### src/rtl/ysyx_25030093_wb_pkg.sv
// Shared constants for the writeback sequencer: FSM encoding and machine-mode CSR identifiers.
package ysyx_25030093_wb_pkg;
  localparam logic [2:0] S_IDLE      = 3'd0;
  localparam logic [2:0] S_LOAD_WAIT = 3'd1;
  localparam logic [2:0] S_GPR_WB    = 3'd2;
  localparam logic [2:0] S_CSR_WB    = 3'd3;
  localparam logic [2:0] S_EC_EPC    = 3'd4;
  localparam logic [2:0] S_EC_CAUSE  = 3'd5;

  localparam logic [11:0] CSR_MEPC      = 12'h341;
  localparam logic [11:0] CSR_MCAUSE    = 12'h342;
  localparam logic [31:0] CAUSE_ECALL_M = 32'd11;
endpackage

### src/rtl/ysyx_25030093_wb_timeout.sv
// Load-wait cycle counter: synchronous clear has priority over enable; tc flags LOAD_TIMEOUT-1.
module ysyx_25030093_wb_timeout #(
  parameter int LOAD_TIMEOUT = 64
) (
  input  logic clk,
  input  logic rst,
  input  logic clr,
  input  logic en,
  output logic tc
);
  localparam int CW = $clog2(LOAD_TIMEOUT);

  logic [CW-1:0] cnt_q, cnt_d;

  always_comb begin
    cnt_d = cnt_q;
    if (clr)     cnt_d = '0;
    else if (en) cnt_d = cnt_q + 1'b1;
  end

  always_ff @(posedge clk or posedge rst) begin
    if (rst) cnt_q <= '0;
    else     cnt_q <= cnt_d;
  end

  assign tc = (cnt_q == CW'(LOAD_TIMEOUT - 1));
endmodule

### src/rtl/ysyx_25030093_wb_ctrl.sv
// Writeback sequencer: latches one retiring instruction and serialises its GPR/CSR writes.
// Handshake: an instruction transfers on a cycle where in_valid && in_ready; in_ready is high only in IDLE.
module ysyx_25030093_wb_ctrl
  import ysyx_25030093_wb_pkg::*;
#(
  parameter int ADDR_WIDTH   = 5,
  parameter int DATA_WIDTH   = 32,
  parameter int LOAD_TIMEOUT = 64
) (
  input  logic                  clk,
  input  logic                  rst,
  input  logic                  in_valid,
  output logic                  in_ready,
  input  logic [ADDR_WIDTH-1:0] in_rd,
  input  logic [DATA_WIDTH-1:0] in_alu_res,
  input  logic                  in_is_load,
  input  logic                  in_csr_wen,
  input  logic [11:0]           in_csr_addr,
  input  logic [DATA_WIDTH-1:0] in_csr_wdata,
  input  logic                  in_ecall,
  input  logic [DATA_WIDTH-1:0] in_pc,
  input  logic                  lsu_rvalid,
  input  logic [DATA_WIDTH-1:0] lsu_rdata,
  output logic                  gpr_wen,
  output logic [ADDR_WIDTH-1:0] gpr_waddr,
  output logic [DATA_WIDTH-1:0] gpr_wdata,
  output logic                  csr_wen,
  output logic [11:0]           csr_waddr,
  output logic [DATA_WIDTH-1:0] csr_wdata,
  output logic                  commit_valid,
  output logic                  commit_fault,
  output logic                  load_fault,
  output logic [2:0]            dbg_state
);
  logic [2:0]            state_q, state_d;
  logic [ADDR_WIDTH-1:0] rd_q, rd_d;
  logic [DATA_WIDTH-1:0] gpr_data_q, gpr_data_d;
  logic                  csr_wen_q, csr_wen_d;
  logic [11:0]           csr_addr_q, csr_addr_d;
  logic [DATA_WIDTH-1:0] csr_data_q, csr_data_d;
  logic [DATA_WIDTH-1:0] pc_q, pc_d;
  logic                  fault_q, fault_d;
  logic                  load_fault_q, load_fault_d;
  logic                  accept, cnt_en, tc;

  assign accept = (state_q == S_IDLE) && in_valid;
  // Counting starts on the accept edge so the fault commit lands LOAD_TIMEOUT cycles after accept.
  assign cnt_en = (accept && !in_ecall && in_is_load) || (state_q == S_LOAD_WAIT);

  ysyx_25030093_wb_timeout #(.LOAD_TIMEOUT(LOAD_TIMEOUT)) u_timeout (
    .clk (clk),
    .rst (rst),
    .clr (!cnt_en),
    .en  (cnt_en),
    .tc  (tc)
  );

  always_comb begin
    state_d      = state_q;
    rd_d         = rd_q;
    gpr_data_d   = gpr_data_q;
    csr_wen_d    = csr_wen_q;
    csr_addr_d   = csr_addr_q;
    csr_data_d   = csr_data_q;
    pc_d         = pc_q;
    fault_d      = 1'b0;
    load_fault_d = load_fault_q;
    case (state_q)
      S_IDLE: begin
        if (accept) begin
          rd_d       = in_rd;
          gpr_data_d = in_alu_res;
          csr_wen_d  = in_csr_wen;
          csr_addr_d = in_csr_addr;
          csr_data_d = in_csr_wdata;
          pc_d       = in_pc;
          if (in_ecall)        state_d = S_EC_EPC;
          else if (in_is_load) state_d = S_LOAD_WAIT;
          else                 state_d = S_GPR_WB;
        end
      end
      S_LOAD_WAIT: begin
        if (lsu_rvalid) begin
          gpr_data_d = lsu_rdata;
          state_d    = S_GPR_WB;
        end else if (tc) begin
          fault_d      = 1'b1;
          load_fault_d = 1'b1;
          state_d      = S_IDLE;
        end
      end
      S_GPR_WB:   state_d = csr_wen_q ? S_CSR_WB : S_IDLE;
      S_CSR_WB:   state_d = S_IDLE;
      S_EC_EPC:   state_d = S_EC_CAUSE;
      S_EC_CAUSE: state_d = S_IDLE;
      default:    state_d = S_IDLE;
    endcase
  end

  always_ff @(posedge clk or posedge rst) begin
    if (rst) begin
      state_q      <= S_IDLE;
      rd_q         <= '0;
      gpr_data_q   <= '0;
      csr_wen_q    <= 1'b0;
      csr_addr_q   <= '0;
      csr_data_q   <= '0;
      pc_q         <= '0;
      fault_q      <= 1'b0;
      load_fault_q <= 1'b0;
    end else begin
      state_q      <= state_d;
      rd_q         <= rd_d;
      gpr_data_q   <= gpr_data_d;
      csr_wen_q    <= csr_wen_d;
      csr_addr_q   <= csr_addr_d;
      csr_data_q   <= csr_data_d;
      pc_q         <= pc_d;
      fault_q      <= fault_d;
      load_fault_q <= load_fault_d;
    end
  end

  assign in_ready  = (state_q == S_IDLE);
  assign gpr_wen   = (state_q == S_GPR_WB) && (rd_q != '0);
  assign gpr_waddr = rd_q;
  assign gpr_wdata = gpr_data_q;
  assign csr_wen   = (state_q == S_CSR_WB) || (state_q == S_EC_EPC) || (state_q == S_EC_CAUSE);

  always_comb begin
    csr_waddr = csr_addr_q;
    csr_wdata = csr_data_q;
    if (state_q == S_EC_EPC) begin
      csr_waddr = CSR_MEPC;
      csr_wdata = pc_q;
    end else if (state_q == S_EC_CAUSE) begin
      csr_waddr = CSR_MCAUSE;
      csr_wdata = DATA_WIDTH'(CAUSE_ECALL_M);
    end
  end

  // A timed-out load commits from IDLE via the registered fault flag.
  assign commit_valid = ((state_q == S_GPR_WB) && !csr_wen_q) || (state_q == S_CSR_WB) ||
                        (state_q == S_EC_CAUSE) || fault_q;
  assign commit_fault = fault_q;
  assign load_fault   = load_fault_q;
  assign dbg_state    = state_q;
endmodule

### config.mk
export PLATFORM = ihp-sg13g2
export DESIGN_NAME = ysyx_25030093_wb_ctrl
export DESIGN_NICKNAME = d
export VERILOG_FILES = /design/src/rtl/ysyx_25030093_wb_pkg.sv /design/src/rtl/ysyx_25030093_wb_timeout.sv /design/src/rtl/ysyx_25030093_wb_ctrl.sv
export SDC_FILE = /design/constraint.sdc
export NUM_CORES = 1
export LEC_CHECK = 0
export ABC_AREA = 0
export BUFFER_PORTS_ARGS = -buffer_cell sg13g2_buf_2
export CORE_ASPECT_RATIO = 0.8
export CORE_UTILIZATION = 40
export CTS_BUF_LIST = sg13g2_buf_2 sg13g2_buf_4 sg13g2_buf_8
export DETAILED_ROUTE_END_ITERATION = 6
export PLACE_DENSITY = 0.63
export SETUP_SLACK_MARGIN = 0.1
export SYNTH_ARGS = -nofsm -noshare
export SYNTH_HDL_FRONTEND = slang
export SYNTH_HIERARCHICAL = 1
export SYNTH_SLANG_ARGS = --single-unit
### constraint.sdc
create_clock -name clk -period 5.68 [get_ports clk]
set_input_delay 1.42 -clock clk [delete_from_list [all_inputs] [get_ports clk]]
set_output_delay 1.42 -clock clk [all_outputs]
set_load 0.01 [all_outputs]
### ihp-sg13g2_excerpts/config.mk
# From ihp-sg13g2/config.mk (excerpt)
# A value set with ?= is a default, which the design's own settings replace.
export DONT_USE_CELLS += \
sg13g2_lgcp_1 \
sg13g2_sighold \
sg13g2_slgcp_1 \
sg13g2_dfrbp_2
export IO_PLACER_V ?= Metal2
export IO_PLACER_H ?= Metal3
export MIN_ROUTING_LAYER    ?= Metal2
export MAX_ROUTING_LAYER    ?= Metal5
### ihp-sg13g2_excerpts/tech.lef
# From ihp-sg13g2/lef/sg13g2_tech.lef (excerpt)
LAYER Metal1
  TYPE ROUTING ;
  DIRECTION HORIZONTAL ;
  PITCH 0.42 ;
  WIDTH 0.16 ;
END Metal1
LAYER Metal2
  TYPE ROUTING ;
  DIRECTION VERTICAL ;
  PITCH 0.48 ;
  WIDTH 0.20 ;
END Metal2
LAYER Metal3
  TYPE ROUTING ;
  DIRECTION HORIZONTAL ;
  PITCH 0.42 ;
  WIDTH 0.20 ;
END Metal3
LAYER Metal4
  TYPE ROUTING ;
  DIRECTION VERTICAL ;
  PITCH 0.48 ;
  WIDTH 0.20 ;
END Metal4
LAYER Metal5
  TYPE ROUTING ;
  DIRECTION HORIZONTAL ;
  PITCH 0.42 ;
  WIDTH 0.20 ;
END Metal5
# From ihp-sg13g2/lef/sg13g2_stdcell.lef (excerpt)
SITE CoreSite
  CLASS CORE ;
  SIZE 0.48 BY 3.78 ;
END CoreSite
### ihp-sg13g2_excerpts/setRC.tcl
# From ihp-sg13g2/setRC.tcl (excerpt)
# kohm/um and pF/um, for estimates until the routed wires are extracted.
set_layer_rc -layer Metal2 -resistance 2.53519E-03 -capacitance 1.69121E-04
set_layer_rc -layer Metal3 -resistance 1.54329E-03 -capacitance 1.82832E-04
set_layer_rc -layer Metal4 -resistance 6.31424E-04 -capacitance 1.66454E-04
set_layer_rc -layer Metal5 -resistance 6.84051E-04 -capacitance 8.57431E-05
set_wire_rc -signal -resistance 2.07259E-03 -capacitance 1.73072E-04
set_wire_rc -clock -resistance 2.48603E-03 -capacitance 1.44812E-04
### ihp-sg13g2_excerpts/cells.lib
/* Parts of the Liberty data used for synthesis and timing (excerpt, values as in the source). It
   holds, for a selection of cell families, the type with the most total area after synthesis of the
   first run. Some cells of the worst setup path after layout of the first run are included. Some of
   that path's arcs have their delay table, with only the index points near the path's slews and
   loads. Of an arc's conditions, only those that set its delay on the path are kept. Everything
   else is left out. */
/* ihp-sg13g2/lib/sg13g2_stdcell_typ_1p20V_25C.lib */
library (sg13g2_stdcell_typ_1p20V_25C) {
  delay_model : table_lookup;
  capacitive_load_unit (1,pf);
  leakage_power_unit : "1pW";
  time_unit : "1ns";
  voltage_unit : "1V";
  input_threshold_pct_fall : 50;
  input_threshold_pct_rise : 50;
  nom_temperature : 25;
  nom_voltage : 1.2;
  output_threshold_pct_fall : 50;
  output_threshold_pct_rise : 50;
  slew_lower_threshold_pct_fall : 20;
  slew_lower_threshold_pct_rise : 20;
  slew_upper_threshold_pct_fall : 80;
  slew_upper_threshold_pct_rise : 80;
  operating_conditions (sg13g2_stdcell_typ_1p20V_25C) {
    process : 1;
    temperature : 25;
    voltage : 1.2;
  }
  lu_table_template (TIMING_DELAY_7x7ds1) {
    variable_1 : input_net_transition;
    variable_2 : total_output_net_capacitance;
  }
  cell (sg13g2_buf_1) {
    area : 7.2576;
    pin (X) {
      direction : "output";
      function : "A";
      max_capacitance : 0.3;
      timing () {
        related_pin : "A";
        timing_sense : positive_unate;
        timing_type : combinational;
        cell_rise (TIMING_DELAY_7x7ds1) {
          index_1 ("0.0186, 0.0966, 0.174");
          index_2 ("0.001, 0.0234, 0.039");
          values ( \
            "0.0497009, 0.115315, 0.158891", \
            "0.0829743, 0.149228, 0.192875", \
            "0.103788, 0.170779, 0.214343" \
          );
        }
      }
    }
    pin (A) {
      direction : "input";
      capacitance : 0.00226339;
    }
  }
  cell (sg13g2_buf_16) {
    area : 45.36;
    cell_leakage_power : 1385.39;
    pin (X) {
      direction : "output";
      function : "A";
      max_capacitance : 4.8;
    }
    pin (A) {
      direction : "input";
      capacitance : 0.0170499;
    }
  }
  cell (sg13g2_buf_2) {
    area : 9.072;
    pin (X) {
      direction : "output";
      function : "A";
      max_capacitance : 0.6;
      timing () {
        related_pin : "A";
        timing_sense : positive_unate;
        timing_type : combinational;
        cell_rise (TIMING_DELAY_7x7ds1) {
          index_1 ("0.0186, 0.0966, 0.174");
          index_2 ("0.001, 0.0468");
          values ( \
            "0.0560683, 0.126202", \
            "0.0935084, 0.164723", \
            "0.117733, 0.190429" \
          );
        }
      }
    }
    pin (A) {
      direction : "input";
      capacitance : 0.00261926;
    }
  }
  cell (sg13g2_dfrbpq_1) {
    area : 48.9888;
    cell_leakage_power : 510.516;
    pin (Q) {
      direction : "output";
      function : "IQ";
      max_capacitance : 0.3;
      timing () {
        related_pin : "CLK";
        timing_sense : non_unate;
        timing_type : rising_edge;
        cell_rise (TIMING_DELAY_7x7ds1) {
          index_1 ("0.0186, 0.0966, 0.174");
          index_2 ("0.001, 0.0234, 0.039");
          values ( \
            "0.156312, 0.221556, 0.264872", \
            "0.193883, 0.259702, 0.303134", \
            "0.219552, 0.28525, 0.328671" \
          );
        }
      }
    }
    pin (CLK) {
      direction : "input";
      capacitance : 0.00276968;
    }
    pin (D) {
      direction : "input";
      capacitance : 0.00141962;
    }
    pin (RESET_B) {
      direction : "input";
      capacitance : 0.00508666;
    }
    ff (IQ,IQN) {
      clear : "RESET_B'";
      clocked_on : "CLK";
      next_state : "D";
    }
  }
  cell (sg13g2_mux2_1) {
    area : 18.144;
    cell_leakage_power : 246.339;
    pin (X) {
      direction : "output";
      function : "(!S*A0)+(S*A1)";
      max_capacitance : 0.3;
    }
    pin (A0) {
      direction : "input";
      capacitance : 0.00278055;
    }
    pin (A1) {
      direction : "input";
      capacitance : 0.00288461;
    }
    pin (S) {
      direction : "input";
      capacitance : 0.00505031;
    }
  }
  cell (sg13g2_nand2_1) {
    area : 7.2576;
    cell_leakage_power : 81.2456;
    pin (Y) {
      direction : "output";
      function : "!(A*B)";
      max_capacitance : 0.3;
      timing () {
        related_pin : "B";
        timing_sense : negative_unate;
        timing_type : combinational;
        cell_fall (TIMING_DELAY_7x7ds1) {
          index_1 ("0.0966, 0.174");
          index_2 ("0.001, 0.0234");
          values ( \
            "0.0596944, 0.16506", \
            "0.0739712, 0.196359" \
          );
        }
      }
    }
    pin (A) {
      direction : "input";
      capacitance : 0.00288593;
    }
    pin (B) {
      direction : "input";
      capacitance : 0.00297812;
    }
  }
  cell (sg13g2_nand2b_1) {
    area : 9.072;
    pin (Y) {
      direction : "output";
      function : "!(!A_N*B)";
      max_capacitance : 0.3;
      timing () {
        related_pin : "A_N";
        timing_sense : positive_unate;
        timing_type : combinational;
        cell_rise (TIMING_DELAY_7x7ds1) {
          index_1 ("0.0186, 0.0966");
          index_2 ("0.0234, 0.039");
          values ( \
            "0.117563, 0.161084", \
            "0.151485, 0.195193" \
          );
        }
      }
    }
    pin (A_N) {
      direction : "input";
      capacitance : 0.00224218;
    }
    pin (B) {
      direction : "input";
      capacitance : 0.00302537;
    }
  }
  cell (sg13g2_o21ai_1) {
    area : 9.072;
    cell_leakage_power : 126.64;
    pin (Y) {
      direction : "output";
      function : "!((A1+A2)*B1)";
      max_capacitance : 0.3;
      timing () {
        related_pin : "B1";
        timing_sense : negative_unate;
        timing_type : combinational;
        when : "(!A1 * A2)";
        cell_rise (TIMING_DELAY_7x7ds1) {
          index_1 ("0.0186, 0.0966");
          index_2 ("0.001, 0.0234, 0.039");
          values ( \
            "0.0262113, 0.103863, 0.156151", \
            "0.049992, 0.147256, 0.200681" \
          );
        }
      }
    }
    pin (A1) {
      direction : "input";
      capacitance : 0.00337155;
    }
    pin (A2) {
      direction : "input";
      capacitance : 0.0033406;
    }
    pin (B1) {
      direction : "input";
      capacitance : 0.00320963;
    }
  }
}
# Use of the excerpt's cells after synthesis of the first run
[synth_cell_usage]
columns = ["cell", "count", "area_um2"]
rows = [
  ["dfrbpq_1", 125, 6123.6],
  ["mux2_1", 82, 1487.8],
  ["o21ai_1", 71, 644.1],
  ["nand2_1", 63, 457.2],
  ["buf_16", 9, 408.2],
  ["buf_1", 24, 174.2],
  ["nand2b_1", 9, 81.6],
  ["buf_2", 6, 54.4],
  ["other types (22)", 160, 1597.2],
  ["all cells", 549, 11028.5],
]

# Worst setup path after layout of the first run, arc by arc
# Loads are pin plus wire capacitance. Wire resistance can move a delay away from a plain table lookup.
[layout_launch]
path_type = "reg2out"
launch_clk_at_ns = 0.2962
[layout_arcs]
columns = ["cell", "arc", "edge_in_out", "wire_delay_in_ns", "input_transition_ns", "fanout", "output_load_pF", "arc_delay_ns", "t_out_ns"]
rows = [
  ["dfrbpq_1", "CLK->Q", "rise->rise", 0.0000, 0.0231, 5, 0.0185, 0.2093, 0.5055],
  ["nand2b_1", "A_N->Y", "rise->rise", 0.0001, 0.0826, 7, 0.0348, 0.1768, 0.6824],
  ["buf_1", "A->X", "rise->rise", 0.0011, 0.1511, 7, 0.0326, 0.1896, 0.8731],
  ["buf_1", "A->X", "rise->rise", 0.0008, 0.1390, 5, 0.0202, 0.1516, 1.0256],
  ["buf_1", "A->X", "rise->rise", 0.0002, 0.0910, 8, 0.0353, 0.1799, 1.2056],
  ["buf_1", "A->X", "rise->rise", 0.0006, 0.1496, 6, 0.0226, 0.1614, 1.3676],
  ["buf_1", "A->X", "rise->rise", 0.0001, 0.0998, 5, 0.0228, 0.1482, 1.5159],
  ["nand2_1", "B->Y", "rise->fall", 0.0002, 0.1000, 1, 0.0038, 0.0735, 1.5896],
  ["o21ai_1", "B1->Y", "fall->rise", 0.0000, 0.0416, 1, 0.0047, 0.0470, 1.6366],
  ["buf_2", "A->X", "rise->rise", 0.0000, 0.0847, 1, 0.0162, 0.1112, 1.7479],
]
[layout_capture]
t_arrival_ns = 1.7482
required_ns = 4.2600
slack_ns = 2.5118

==> run summary, run 1 <==
The run finished, with violations left. The checks that failed: max-fanout violations. On the critical path, the stage with the largest delay is an instance of dfrbpq_1. The post-synthesis area per instance is 20.1 µm². After clock tree synthesis, the clock-pin slew on the worst setup and hold paths is 0.02 ns. Setup violations remaining at the end of the flow were counted as 0. From left edge to right edge, the die measures 221 µm. In this run the critical register-to-register path is captured at csr_data_q[11]$_DFFE_PP0P_. The most frequent cell on the critical path was buf_1. The run gives 26600 µm² as the area of the placeable core. Cells with a size suffix above 1 make up 33.6% of the layout. The worst setup path is launched from a register. The remaining number of nets flagged by the antenna check after routing was 0.

For the total half-perimeter wirelength after legalization and detailed placement, the log shows 21.4 mm. The worst register-to-register path has a depth of 8. The initial antenna violation count came out at 0. The total inserted antenna cells came out at 0. The logs give 5 for the maximum level of the CTS H-tree and 818 for the placed cell count. The total stage count of the critical path is 9, and the multi-input logic area is 3960 µm².

Timing would allow up to 0.316 GHz. Along the worst path, the maximum fanout reaches 8. The floorplan has 38 rows.

The post-CTS repair timing setup buffer count was 0; the final count of hold timing violations was 0. The area overhead of the layout relative to synthesis was 28.5%. For the pin with the worst max-slew slack, the measured transition is 0.314 ns.

The tools report the kind of end point of the critical path as a primary output. Tap insertion was completed with 0 tapcells. The routed design has 26.3 mm of wire. STA puts the critical path data required time at 4.26 ns.

The worst path buffer plus inverter count was 6. The busiest layer in global routing is Metal2. For the DRC violation count after routing, the log shows 0. Counting along the longest clock path gives a buffer depth of 3. After layout, the minimum clock period comes to 3.17 ns. The floorplan step defined a die boundary enclosing 40500 µm².

Headroom to the max-slew limit came out at 87.5%. Clock tree synthesis selected as its root buffer the cell buf_8. Entering global routing, the biggest net connects 17 pins. The max-fanout violation count is 1.

The start-to-end type of the worst setup path was register to primary output. For the count of non-filler cells in the finished layout, the log shows 870. On the final layout, the worst hold slack is 0.296 ns.

The congestion estimate from routability-driven global placement came to 0.570. The clock arrives with 0.00433 ns of skew. The sequential cells in the finished layout cover a total of 6120 µm². After clock tree synthesis, the repair step resized 0 gates.

Clock latency on the worst-skew pair, taken at its later pin, is 0.30 ns. The number of nets in the layout is 1021. After layout, the worst path uses 55.8% of the clock period. Power spread over the standard cell area amounts to 284 nW/µm². The number of CTS-inserted buffers was 49; the number of I/O pins was 242. Global routing consumed, over all layers together, 8.44% of the routing resources. Clock tree synthesis found a total of 125 sinks. The number of search-and-repair iterations in the first detailed-routing pass is 4. The setup TNS after final layout is 0 ns, and the sequential share of the synthesized area is 55.5%. The average via count per standard cell is 5.78. The critical path starts at dbg_state[1]$_DFFE_PP0P_. Once layout is complete, the utilization of the core stands at 53.3%. Setup repair after global routing left no endpoint under its margin. On the worst path, the slowest cell contributes a delay of 0.21 ns. Yosys attributes the largest share of cell area to dfrbpq_1 (56%), mux2_1 (13%), o21ai_1 (5.8%).

The tools report the capturing instance or port of the critical path as csr_wdata[23]. The analysis attributes to cell leakage a power of 880 nW. For this configuration, the core starts out at a cell density of 41.4%. The proportion of netlist area held by the largest area contributor is 55.5%, and the number of instances in the synthesized netlist is 549. In this run the register-to-register setup slack is 3.55 ns. Measured along the y axis, the die boundary spans 184 µm. The maximum resistive drop on vdd is 3.56 mV, and the global routing usage on Metal4 is 0.0109%. The class of the tightest hold or removal check is register to register.

In this run, synthesis produced a sequential element count of 125. The total nets after synthesis is 701, and the total overflow reported by the global router is 0. The routed length per instance works out to 30.2 µm. The main flop type after synthesis was dfrbpq_1.

The critical path goes through nand2b_1 -> buf_1 -> buf_1 -> buf_1 -> buf_1 -> buf_1 -> nand2_1 -> o21ai_1 -> buf_2. The tools report the arrival time of data at the critical path endpoint as 1.75 ns. The first global-routing pass estimated 39.0 mm of wire. For this design, the CTS-stage hold fixing added 0 buffers.

The run gives 5626 as the via count of the first global-routing pass. Routing usage on Metal2: 18.7%. The final max-slew violation count is 0, and the fraction of Metal3 tracks used by global routing is 15.3%. After synthesis the cells add up to 11000 µm². The largest delay contributor family on the critical path is buffers and inverters. For the number of maximum-capacitance constraint violations, the log shows 0. The startpoint identified for the worst register-to-register timing path is dbg_state[0]$_DFFE_PP0P_. After the first detailed-routing iteration, the DRC count stood at 253. The biggest area contributor in the post-synthesis netlist is dfrbpq_1.

TritonCTS built the clock tree. The filler cells instantiated in the layout total 1487. In this run, distinct cell masters in the synthesized netlist total 30.

Summing over every cut layer, the via total after detailed routing is 5029. The count of buffers from port buffering was 241; the number of warnings printed during yosys synthesis was 4.
[routing by layer]
layer	wire [µm]	vias to the layer above
Metal1	-	2634
Metal4	216	0
Metal5	0	-
Metal3	13200	48
Metal2	12900	2347
[worst min path at each step]
stage	end	depth (start not counted)	start
after floorplan	u_timeout/cnt_q[5]$_DFFE_PP0P_	2	u_timeout/cnt_q[5]$_DFFE_PP0P_
after global placement	gpr_wdata[0]$_DFFE_PP0P_	2	gpr_wdata[0]$_DFFE_PP0P_
after detailed placement	gpr_wdata[0]$_DFFE_PP0P_	2	gpr_wdata[0]$_DFFE_PP0P_
after CTS	gpr_wdata[0]$_DFFE_PP0P_	2	gpr_wdata[0]$_DFFE_PP0P_
after global routing	gpr_wdata[0]$_DFFE_PP0P_	2	gpr_wdata[0]$_DFFE_PP0P_
final	gpr_wdata[0]$_DFFE_PP0P_	2	gpr_wdata[0]$_DFFE_PP0P_
[state kept, by name (all words and copies together) (netlist names)]
| register | flops |
|---|---|
| pc_q | 32 |
| gpr_waddr | 5 |
| commit_fault | 1 |
| csr_addr_q | 12 |
| gpr_wdata | 32 |
| csr_data_q | 32 |
| load_fault | 1 |
| u_timeout/cnt_q | 6 |
| csr_wen_q | 1 |
| dbg_state | 3 |
[stage by stage]
stage	power, mW	area (µm²)	worst slack (ns)
after floorplan	2.72	11000	2.01
after global placement	3.09	13000	2.61
after detailed placement	3.12	13000	2.47
after CTS	4.05	14200	2.49
after global routing	4.24	14200	2.34
final	4.03	14200	2.51
[layout make-up]
cell class	count	share of cell area, %
inverter	38	1.47
sequential	125	43.2
multi-input combinational	341	27.9
clock buffer	49	8.15
timing repair buffer	314	19.2
clock inverter	3	0.115
[cells in the final DEF (no fill, tap or decap)]
cell type  count
buf_8         49
a21o_1         4
a21oi_1        7
buf_1         73
dfrbpq_1     125
nand2b_1       9
nor3_1         2
buf_2        241
xor2_1         3
nor4_1         2
or2_1          2
or3_1          2
inv_2          1
a22oi_1       34
xnor2_1        1
o21ai_1       71
and3_1         1
mux2_1        82
nand3_1        1
nand2_1       63
and2_1         8
or4_1          1
nand4_1        2
nor2_1         8
nor2b_1        3
inv_1         40
nand3b_1      34
nor2_2         1
[cells by family after synthesis]
group	Yosys count	share of synthesized area, %
and+or+nand+nor	139	11.6
muxes	82	13.5
DFF	125	55.5
AOI/OAI and AO/OA	116	10.2
buffers and inverters	83	8.62
xor gates and xnor gates	4	0.526
[synthesized netlist by cell type, types with 3 or more instances]
cell,instances
dfrbpq_1,125
mux2_1,82
o21ai_1,71
nand2_1,63
inv_1,37
a22oi_1,34
nand3b_1,34
buf_1,24
buf_16,9
nand2b_1,9
and2_1,8
nor2_1,8
a21oi_1,7
buf_2,6
a21o_1,4
buf_4,4
nor2b_1,3
xor2_1,3
[power breakdown]
group	total, mW	switching, mW	internal (mW)
Sequential	1.90	0.144	1.76
Clock	0.923	0.291	0.631
Combinational	1.20	0.610	0.594
[worst register-to-register path, stage by stage, from the launching register on]
cell and delay [ns]:
dfrbpq_1 0.22, buf_1 0.15, nand2b_1 0.27, nor2_2 0.20, buf_1 0.22, buf_1 0.22, buf_1 0.24, buf_1 0.25
mux2_1 0.21
Note: power is estimated with default switching activity, not from simulation.
==> inputs of run 2 (changes only) <==
--- a/config.mk
+++ b/config.mk
@@ -5,13 +5,13 @@
 export SDC_FILE = /design/constraint.sdc
 export NUM_CORES = 1
 export LEC_CHECK = 0
-export ABC_AREA = 0
+export ABC_AREA = 1
 export BUFFER_PORTS_ARGS = -buffer_cell sg13g2_buf_2
 export CORE_ASPECT_RATIO = 0.8
 export CORE_UTILIZATION = 40
 export CTS_BUF_LIST = sg13g2_buf_2 sg13g2_buf_4 sg13g2_buf_8
 export DETAILED_ROUTE_END_ITERATION = 6
-export PLACE_DENSITY = 0.63
+export PLACE_DENSITY = 0.65
 export SETUP_SLACK_MARGIN = 0.1
 export SYNTH_ARGS = -nofsm -noshare
 export SYNTH_HDL_FRONTEND = slang
==> constraint.sdc (replaced) <==
create_clock -name clk -period 2.7 [get_ports clk]
set_input_delay 0.675 -clock clk [delete_from_list [all_inputs] [get_ports clk]]
set_output_delay 0.675 -clock clk [all_outputs]
set_load 0.01 [all_outputs]
==> run 2 against run 1 <==
The flow still finishes with violations (max-fanout violations); clock skew about the same; flip-flop and latch count unchanged; critical path depth decreased by 3; sequential share of layout area decreased by 1.6 points; cell count increased by 26%; hold slack got worse by 0.011 ns; register-to-register slack got worse by 2.4 ns; first-iteration DRC count decreased by 1.6%; synthesized area increased by 2.5%; routed wire length increased by 1.4%; critical path type unchanged; critical endpoint is now csr_wdata[3]; highest routed layer unchanged.
==> run summary, run 2 <==
The flow ran to the end, but the final reports show violations. The checks that failed: max-fanout violations. The path class of the tightest hold or removal check is register to register. The multi-input logic area was 3910 µm² (-1.2%). The logs give 49 (unchanged) for the number of CTS-inserted buffers and 0 (unchanged) for the remaining number of nets flagged by the antenna check after routing.

The tapcell count was 0 (unchanged). The tools report the cell at the root of the clock tree as buf_8. Number of maximum-capacitance constraint violations: 0 (unchanged).

The run gives 0 (unchanged) as the total overflow reported by the global router. The total nets after synthesis was 913 (+30%); the number of warnings printed during yosys synthesis was 4 (unchanged). The number of gates resized after CTS is 0 (unchanged), and the post-CTS repair timing setup buffer count is 0 (unchanged). The logs give 1.46 ns (-0.29 ns) for the arrival time of data at the critical path endpoint and 10.9 mV (+210%) for the maximum resistive drop on vdd. The tools report the max-fanout violation count as 1 (unchanged). Sequential share of the synthesized area: 54.2% (-1.3 points). The most common library cell in the layout ignoring fill and taps was buf_2.

The ratio of cells with drive above 1 in the final layout was 30.9% (-2.7 points). For the number of I/O pins, the log shows 242 (unchanged). The logs give 6120 µm² (unchanged) for the sequential cell area in the final layout and 27600 µm² (+3.7%) for the area of the placeable core. The vertical die dimension was 185 µm (+0.99%); the total half-perimeter wirelength after legalization and detailed placement was 21.6 mm (+0.79%). The run gives 8.44% (about the same) as the global routing usage summed across all routing layers.

Main flop type after synthesis: dfrbpq_1. The tools report the pin count of the biggest net entering global routing as 17 (unchanged). The tools report the worst hold slack after final layout as 0.284 ns (-0.0113 ns).

The logs give 1246 (+22%) for the number of nets in the layout and 5989 (+6.5%) for the via count of the first global-routing pass. For the Metal2 wire length, the log shows 14.7 mm (+14%). The tools report the layout filler cell count as 1630 (+9.6%). Achievable frequency: 0.469 GHz. The tools report the maximum level of the CTS H-tree as 5 (unchanged).

The total wirelength of the detailed-routed design came out at 26.7 mm (+1.4%). The run gives 13600 µm² (+4.3%) as the post-place instance area. For the netlist area before placement, the log shows 11300 µm² (+2.5%). The final count of hold timing violations is 0 (unchanged), and the static leakage power is 887 nW (+0.88%). The proportion of netlist area held by the largest area contributor came out at 54.2% (-1.3 points).

The run gives 0.521 (-8.6%) as the global placer's final weighted congestion. The period utilization was 79.0%. The logs give 125 (unchanged) for the number of clock sinks seen by CTS and 0 ns (unchanged) for the setup TNS after final layout. The initial antenna violation count is 0 (unchanged), and the flip-flop and latch count after synthesis is 125 (unchanged). For the final max-slew violation count, the log shows 0 (unchanged).

STA classifies the critical path endpoint as a primary output. The highest net fanout along the worst path is 8 (unchanged). For the Metal3 wirelength from detailed routing, the log shows 11.5 mm (-13%). The post-synthesis area per instance works out to 14.8 µm² (-26%).

The total power was 8.36 mW (+110%); the width of the die was 223 µm (+1.0%). The setup slack after placement was 0.828 ns (-1.64 ns); the delay contributed by the slowest stage of the critical path was 0.27 ns (+0.06 ns). The via total after detailed routing was 5726 (+14%); the number of instances in the synthesized netlist was 761 (+39%). The number of buffers between clock root and the deepest sink was 3 (unchanged); the data required time of the critical path was 2.03 ns (-2.23 ns). The DRC violation count after routing was 0 (unchanged). Leaving out fill and tap cells, the most frequent cells in the layout are buf_2 (242), nand2_1 (134), inv_1 (129), dfrbpq_1 (125), o21ai_1 (94). The largest individual stage delay along the critical path comes from the cell nand2_1. The cell area after layout is 14700 µm² (+3.9%), and the routed length per instance is 24.4 µm (-19%). For the latest clock arrival within the worst-skew pair, the log shows 0.30 ns (about the same). Sorting the synthesized cells by how often they occur yields nand2_1 (134), inv_1 (127), dfrbpq_1 (125), o21ai_1 (94), nor2_1 (78). The clock skew after layout came out at 0.00394 ns (-0.000395 ns). After layout, the minimum clock period comes to 2.13 ns.

Number of search-and-repair iterations in the first detailed-routing pass: 4 (unchanged). By area the synthesized netlist is led by dfrbpq_1 (54%), nand2_1 (8.6%), o21ai_1 (7.5%). The critical path goes through nor2_2 -> nand2_1 -> buf_1 -> inv_1 -> a22oi_1 -> buf_2. The hold buffer count at CTS is 0 (unchanged), and the global-route wire length before repair is 39.9 mm (+2.4%). The worst relative slew slack was 89.5% (+2.0 points).

Of all cell types, the one taking the most synthesized area is dfrbpq_1. The initial standard-cell utilization of the core was 40.9% (-0.50 points). The clock transition at the registers of the reported paths was 0.02 ns (about the same).

The count of different cell masters after synthesis is 25 (-17%). The pin slew with the least headroom to its limit is 0.263 ns (-0.0506 ns), and the average via count per standard cell is 5.23 (-9.5%). The run gives 39 (+2.6%) as the number of rows created at floorplan.

Setup repair after global routing left no endpoint under its margin. Relative to the synthesized area, the layout overhead comes to 30.3%. For the worst setup margin, the log shows 0.567 ns (-1.94 ns).

The critical path startpoint category is a register. The logs give 478 µm (+120%) for the Metal4 wire length and 0 (unchanged) for the total inserted antenna cells. TritonCTS built the clock tree. The most frequent cell after synthesis is nand2_1.

For the area of the die, the log shows 41300 µm² (+2.0%). The detailed router's first-iteration violation count was 249 (-1.6%); the final-report setup violation count was 0 (unchanged). The power density over the cells was 568 nW/µm² (+100%). The worst setup path is of the register to primary output kind. The count of buffers from port buffering works out to 241 (unchanged).
## run 2: final cells by class
| class | instances | share of cell area (%) |
|---|---|---|
| Inverter | 129 | 4.80 |
| Sequential cell | 125 | 41.6 |
| Clock inverter | 3 | 0.111 |
| Timing Repair Buffer | 327 | 19.1 |
| Multi-Input combinational cell | 462 | 26.5 |
| Clock buffer | 49 | 7.85 |
## run 2: routing by layer
layer	up-vias	GRT usage (%)	share of wire, %
Metal3	50	13.5	43
Metal1	3138	-	-
Metal4	0	0	1.8
Metal2	2538	20.9	55
Metal5	-	0	0
## run 2: power breakdown
group / switching [mW] / total (mW) / internal [mW]
sequential: 0.217 / 3.84 / 3.63
clock: 0.623 / 1.95 / 1.33
combinational: 1.55 / 2.57 / 1.01
## run 2: logic make-up (layout without fill, tap and decap cells)
family	count (synthesis)	after routing	share of synthesized area, %
AOI/OAI and AO/OA	158	158	12.7
buffers and inverters	174	508	11.2
DFF	125	125	54.2
and+or+nand+nor	304	304	21.8
## run 2: path summary, 6_finish.rpt
kind | slack [ns] | start | to | cells after the start
max | 0.57 | dbg_state[0]$_DFFE_PP0P_ | csr_wdata[3] | 6
min | 0.28 | csr_data_q[2]$_DFFE_PP0P_ | csr_data_q[2]$_DFFE_PP0P_ | 2
max reg2reg | 1.13 | dbg_state[0]$_DFFE_PP0P_ | csr_data_q[3]$_DFFE_PP0P_ | 11
min reg2reg | 0.28 | csr_data_q[2]$_DFFE_PP0P_ | csr_data_q[2]$_DFFE_PP0P_ | 2
max in group asynchronous | 1.38 | rst | csr_wen_q$_DFFE_PP0P_ | 5
min in group asynchronous | 0.68 | rst | csr_data_q[19]$_DFFE_PP0P_ | 2
## run 2: through the flow
step | utilization (%) | cells
finish | 53.4 | 1095
global route | 53.4 | 1095
CTS | 53.4 | 1095
detailed placement | 49.1 | 1043
global placement | 49.1 | 1043
floorplan | - | 761
## run 2: critical path, delay by kind of cell (launching register included)
family,cells,cell delay (ns)
buffers and inverters,3,0.42
and+or+nand+nor,2,0.42
AOI/OAI and AO/OA,1,0.08
DFF,1,0.25
==> inputs of run 3 (changes only) <==
--- a/config.mk
+++ b/config.mk
@@ -5,7 +5,7 @@
 export SDC_FILE = /design/constraint.sdc
 export NUM_CORES = 1
 export LEC_CHECK = 0
-export ABC_AREA = 1
+export ABC_AREA = 0
 export BUFFER_PORTS_ARGS = -buffer_cell sg13g2_buf_2
 export CORE_ASPECT_RATIO = 0.8
 export CORE_UTILIZATION = 40
==> constraint.sdc (replaced) <==
create_clock -name clk -period 1.93 [get_ports clk]
set_input_delay 0.4825 -clock clk [delete_from_list [all_inputs] [get_ports clk]]
set_output_delay 0.4825 -clock clk [all_outputs]
set_load 0.01 [all_outputs]
==> run 3 against run 2 <==
The run still ends with max-fanout violations unresolved; clock skew about the same; non-clock buffer count shrank 7; first-iteration DRC count shrank 8.4%; combinational power up 46%; clock power grew 40%; utilization increased by 0.80 points; flip-flop and latch count is the same; critical path depth grew 1; critical path type unchanged; critical endpoint is now csr_wdata[20]; largest power group unchanged.
==> run summary, run 3 (synthesis results as in run 1) <==
The final max-slew violation count is 0 (unchanged). The run gives 12.4 mV (+14%) as the maximum resistive drop on vdd. The tools report the total wirelength of the detailed-routed design as 26.9 mm (+0.88%).

The latest clock arrival within the worst-skew pair is 0.30 ns (about the same). The logs give 1.27 ns (-0.19 ns) for the arrival time of data at the critical path endpoint and 5052 (-12%) for the via total after detailed routing. For the via count of the first global-routing pass, the log shows 5610 (-6.3%). The total half-perimeter wirelength after legalization and detailed placement came out at 21.1 mm (-2.0%). The setup TNS after final layout was 0 ns (unchanged); the number of maximum-capacitance constraint violations was 0 (unchanged).

The critical path startpoint category is a register. The switching fraction of total power came out at 26.0% (-2.7 points). For the number of nets in the layout, the log shows 1027 (-18%).

In the layout the commonest cells are buf_2 (252), dfrbpq_1 (125), mux2_1 (82), o21ai_1 (71), nand2_1 (63). Initial standard-cell utilization of the core: 41.4% (+0.50 points). The total power is 12.1 mW (+44%), and the routed length per instance is 30.7 µm (+26%). TritonCTS built the clock tree. The hold buffer count at CTS came out at 0 (unchanged).

The checks that failed: max-fanout violations. The global placer's final weighted congestion was 0.558 (+7.1%); the detailed router's first-iteration violation count was 228 (-8.4%). The total overflow reported by the global router is 0 (unchanged). The clock transition at the registers of the reported paths came out at 0.02 ns (about the same). The layout filler cell count was 1443 (-11%); the maximum level of the CTS H-tree was 5 (unchanged).

The global-route wire length before repair was 39.9 mm (about the same); the area overhead of the layout relative to synthesis was 30.7%. Number of I/O pins: 242 (unchanged). The class of the tightest hold or removal check was register to register.

The highest net fanout along the worst path was 8 (unchanged); the portion of total power attributed to the clock network was 22.7% (-0.6 points). The net switching component of the power is 3.13 mW (+31%), and the post-CTS repair timing setup buffer count is 0 (unchanged). Final count of hold timing violations: 0 (unchanged). The number of CTS-inserted buffers is 49 (unchanged). The DRC violation count after routing was 0 (unchanged). Remaining number of nets flagged by the antenna check after routing: 0 (unchanged). Setup repair after global routing could not meet its margin everywhere.

By startpoint and endpoint, the worst setup path is classified as register to primary output. The tools report the global routing usage summed across all routing layers as 8.65% (+0.22 points). The number of rows created at floorplan was 38 (-2.6%); the pin slew with the least headroom to its limit was 0.306 ns (+0.0427 ns). Area of the die: 40500 µm² (-2.0%). The width of the die is 221 µm (-1.0%).

The pin count of the biggest net entering global routing came out at 17 (unchanged). The worst path needs 1.76 ns of the cycle, external delays included. The Metal2 wire length was 13.7 mm (-6.7%); the average via count per standard cell was 5.77 (+10%). Max-fanout violation count: 1 (unchanged). For the Metal4 wire length, the log shows 125 µm (-74%).

The number of search-and-repair iterations in the first detailed-routing pass is 4 (unchanged). Leaving out fill and tap cells, the most frequent cell in the layout is buf_2. The final-report setup violation count is 0 (unchanged), and the static leakage power is 876 nW (-1.3%). The logs give 0 (unchanged) for the initial antenna violation count and 31.0% (+0.3 points) for the logic gate share of total power. The vertical die dimension was 184 µm (-0.98%); the area of the placeable core was 26600 µm² (-3.6%).

The tools report the kind of end point of the critical path as a primary output. The logs give 46.4% (+0.4 points) for the sequential fraction of design power and 0.569 GHz for the achievable frequency. The tapcell count came out at 0 (unchanged). The total inserted antenna cells was 0 (unchanged); the period utilization was 91.0%.

The count of buffers from port buffering was 241 (unchanged). The run finished, with violations left. The ratio of cells with drive above 1 in the final layout came out at 36.2% (+5.3 points). The cell-internal power came out at 8.93 mW (+50%). The Metal3 wirelength from detailed routing is 13.1 mm (+14%). The clock skew after layout is 0.00434 ns (+0.000399 ns), and the data required time of the critical path is 1.45 ns (-0.58 ns). The worst relative slew slack was 87.8% (-1.7 points).

For the number of clock sinks seen by CTS, the log shows 125 (unchanged). The number of buffers between clock root and the deepest sink is 3 (unchanged), and the power density over the cells is 837 nW/µm² (+47%). The tree is rooted in a buf_8.
==> run 3: power groups by stage <==
stage	Sequential (mW)	Combinational, mW	Clock (mW)
2_1_floorplan	5.57	2.42	0
3_3_place_gp	5.59	3.67	0
3_5_place_dp	5.62	3.72	0
4_1_cts	5.60	3.75	2.76
5_1_grt	5.69	4.09	2.89
6_report	5.59	3.74	2.73
==> run 3: area by class of cell <==
class	count	area, µm²	area share, %
Clock buffer	49	1160	8.02
Sequential cell	125	6120	42.5
Multi-Input combinational cell	341	3960	27.4
Timing Repair Buffer	320	2960	20.5
Inverter	38	210	1.46
Clock inverter	3	16.3	0.113
==> run 3: what timing repair did <==
action | in CTS | in global routing
resized for setup | 1 | 8
pin swaps | 0 | 0
setup endpoints to repair | 1 | 20
==> run 3: critical path: stages (launching register included) <==
cell and delay (ns):
dfrbpq_1 0.22, nand2b_1 0.11, buf_8 0.09, buf_1 0.14
buf_2 0.15, nand2_1 0.09, o21ai_1 0.06, buf_2 0.12
==> run 3: per-stage QoR <==
| stage | instance area (µm²) | util (%) | setup slack, ns | cells | hold WS (ns) |
|---|---|---|---|---|---|
| finish | 14400 | 54.2 | 0.173 | 876 | 0.299 |
| global route | 14400 | 54.2 | 0.0563 | 876 | 0.306 |
| CTS | 14400 | 54.1 | 0.108 | 876 | 0.297 |
| detailed placement | 13200 | 49.7 | 0.328 | 824 | 0.288 |
| global placement | 13200 | 49.7 | 0.381 | 824 | 0.285 |
| floorplan | 11000 | - | 0.196 | 549 | 0.288 |
==> run 3: routing by layer <==
metal	vias up	global-route usage [%]	share of wire [%]
Metal2	2359	19.8	51
Metal1	2656	-	-
Metal3	37	15.2	49
Metal5	-	0	0
Metal4	0	0	0.46
==> run 3: worst paths after layout <==
path | start | endpoint | slack [ns] | depth (start not counted)
setup / recovery | dbg_state[1]$_DFFE_PP0P_ | csr_wdata[20] | 0.17 | 7
max in group asynchronous | rst | pc_q[5]$_DFFE_PP0P_ | 0.96 | 4
min in group asynchronous | rst | pc_q[27]$_DFFE_PP0P_ | 0.46 | 2
hold / removal | gpr_wdata[21]$_DFFE_PP0P_ | gpr_wdata[21]$_DFFE_PP0P_ | 0.30 | 2
setup reg to reg | dbg_state[0]$_DFFE_PP0P_ | gpr_wdata[31]$_DFFE_PP0P_ | 0.47 | 7
hold reg to reg | gpr_wdata[21]$_DFFE_PP0P_ | gpr_wdata[21]$_DFFE_PP0P_ | 0.30 | 2
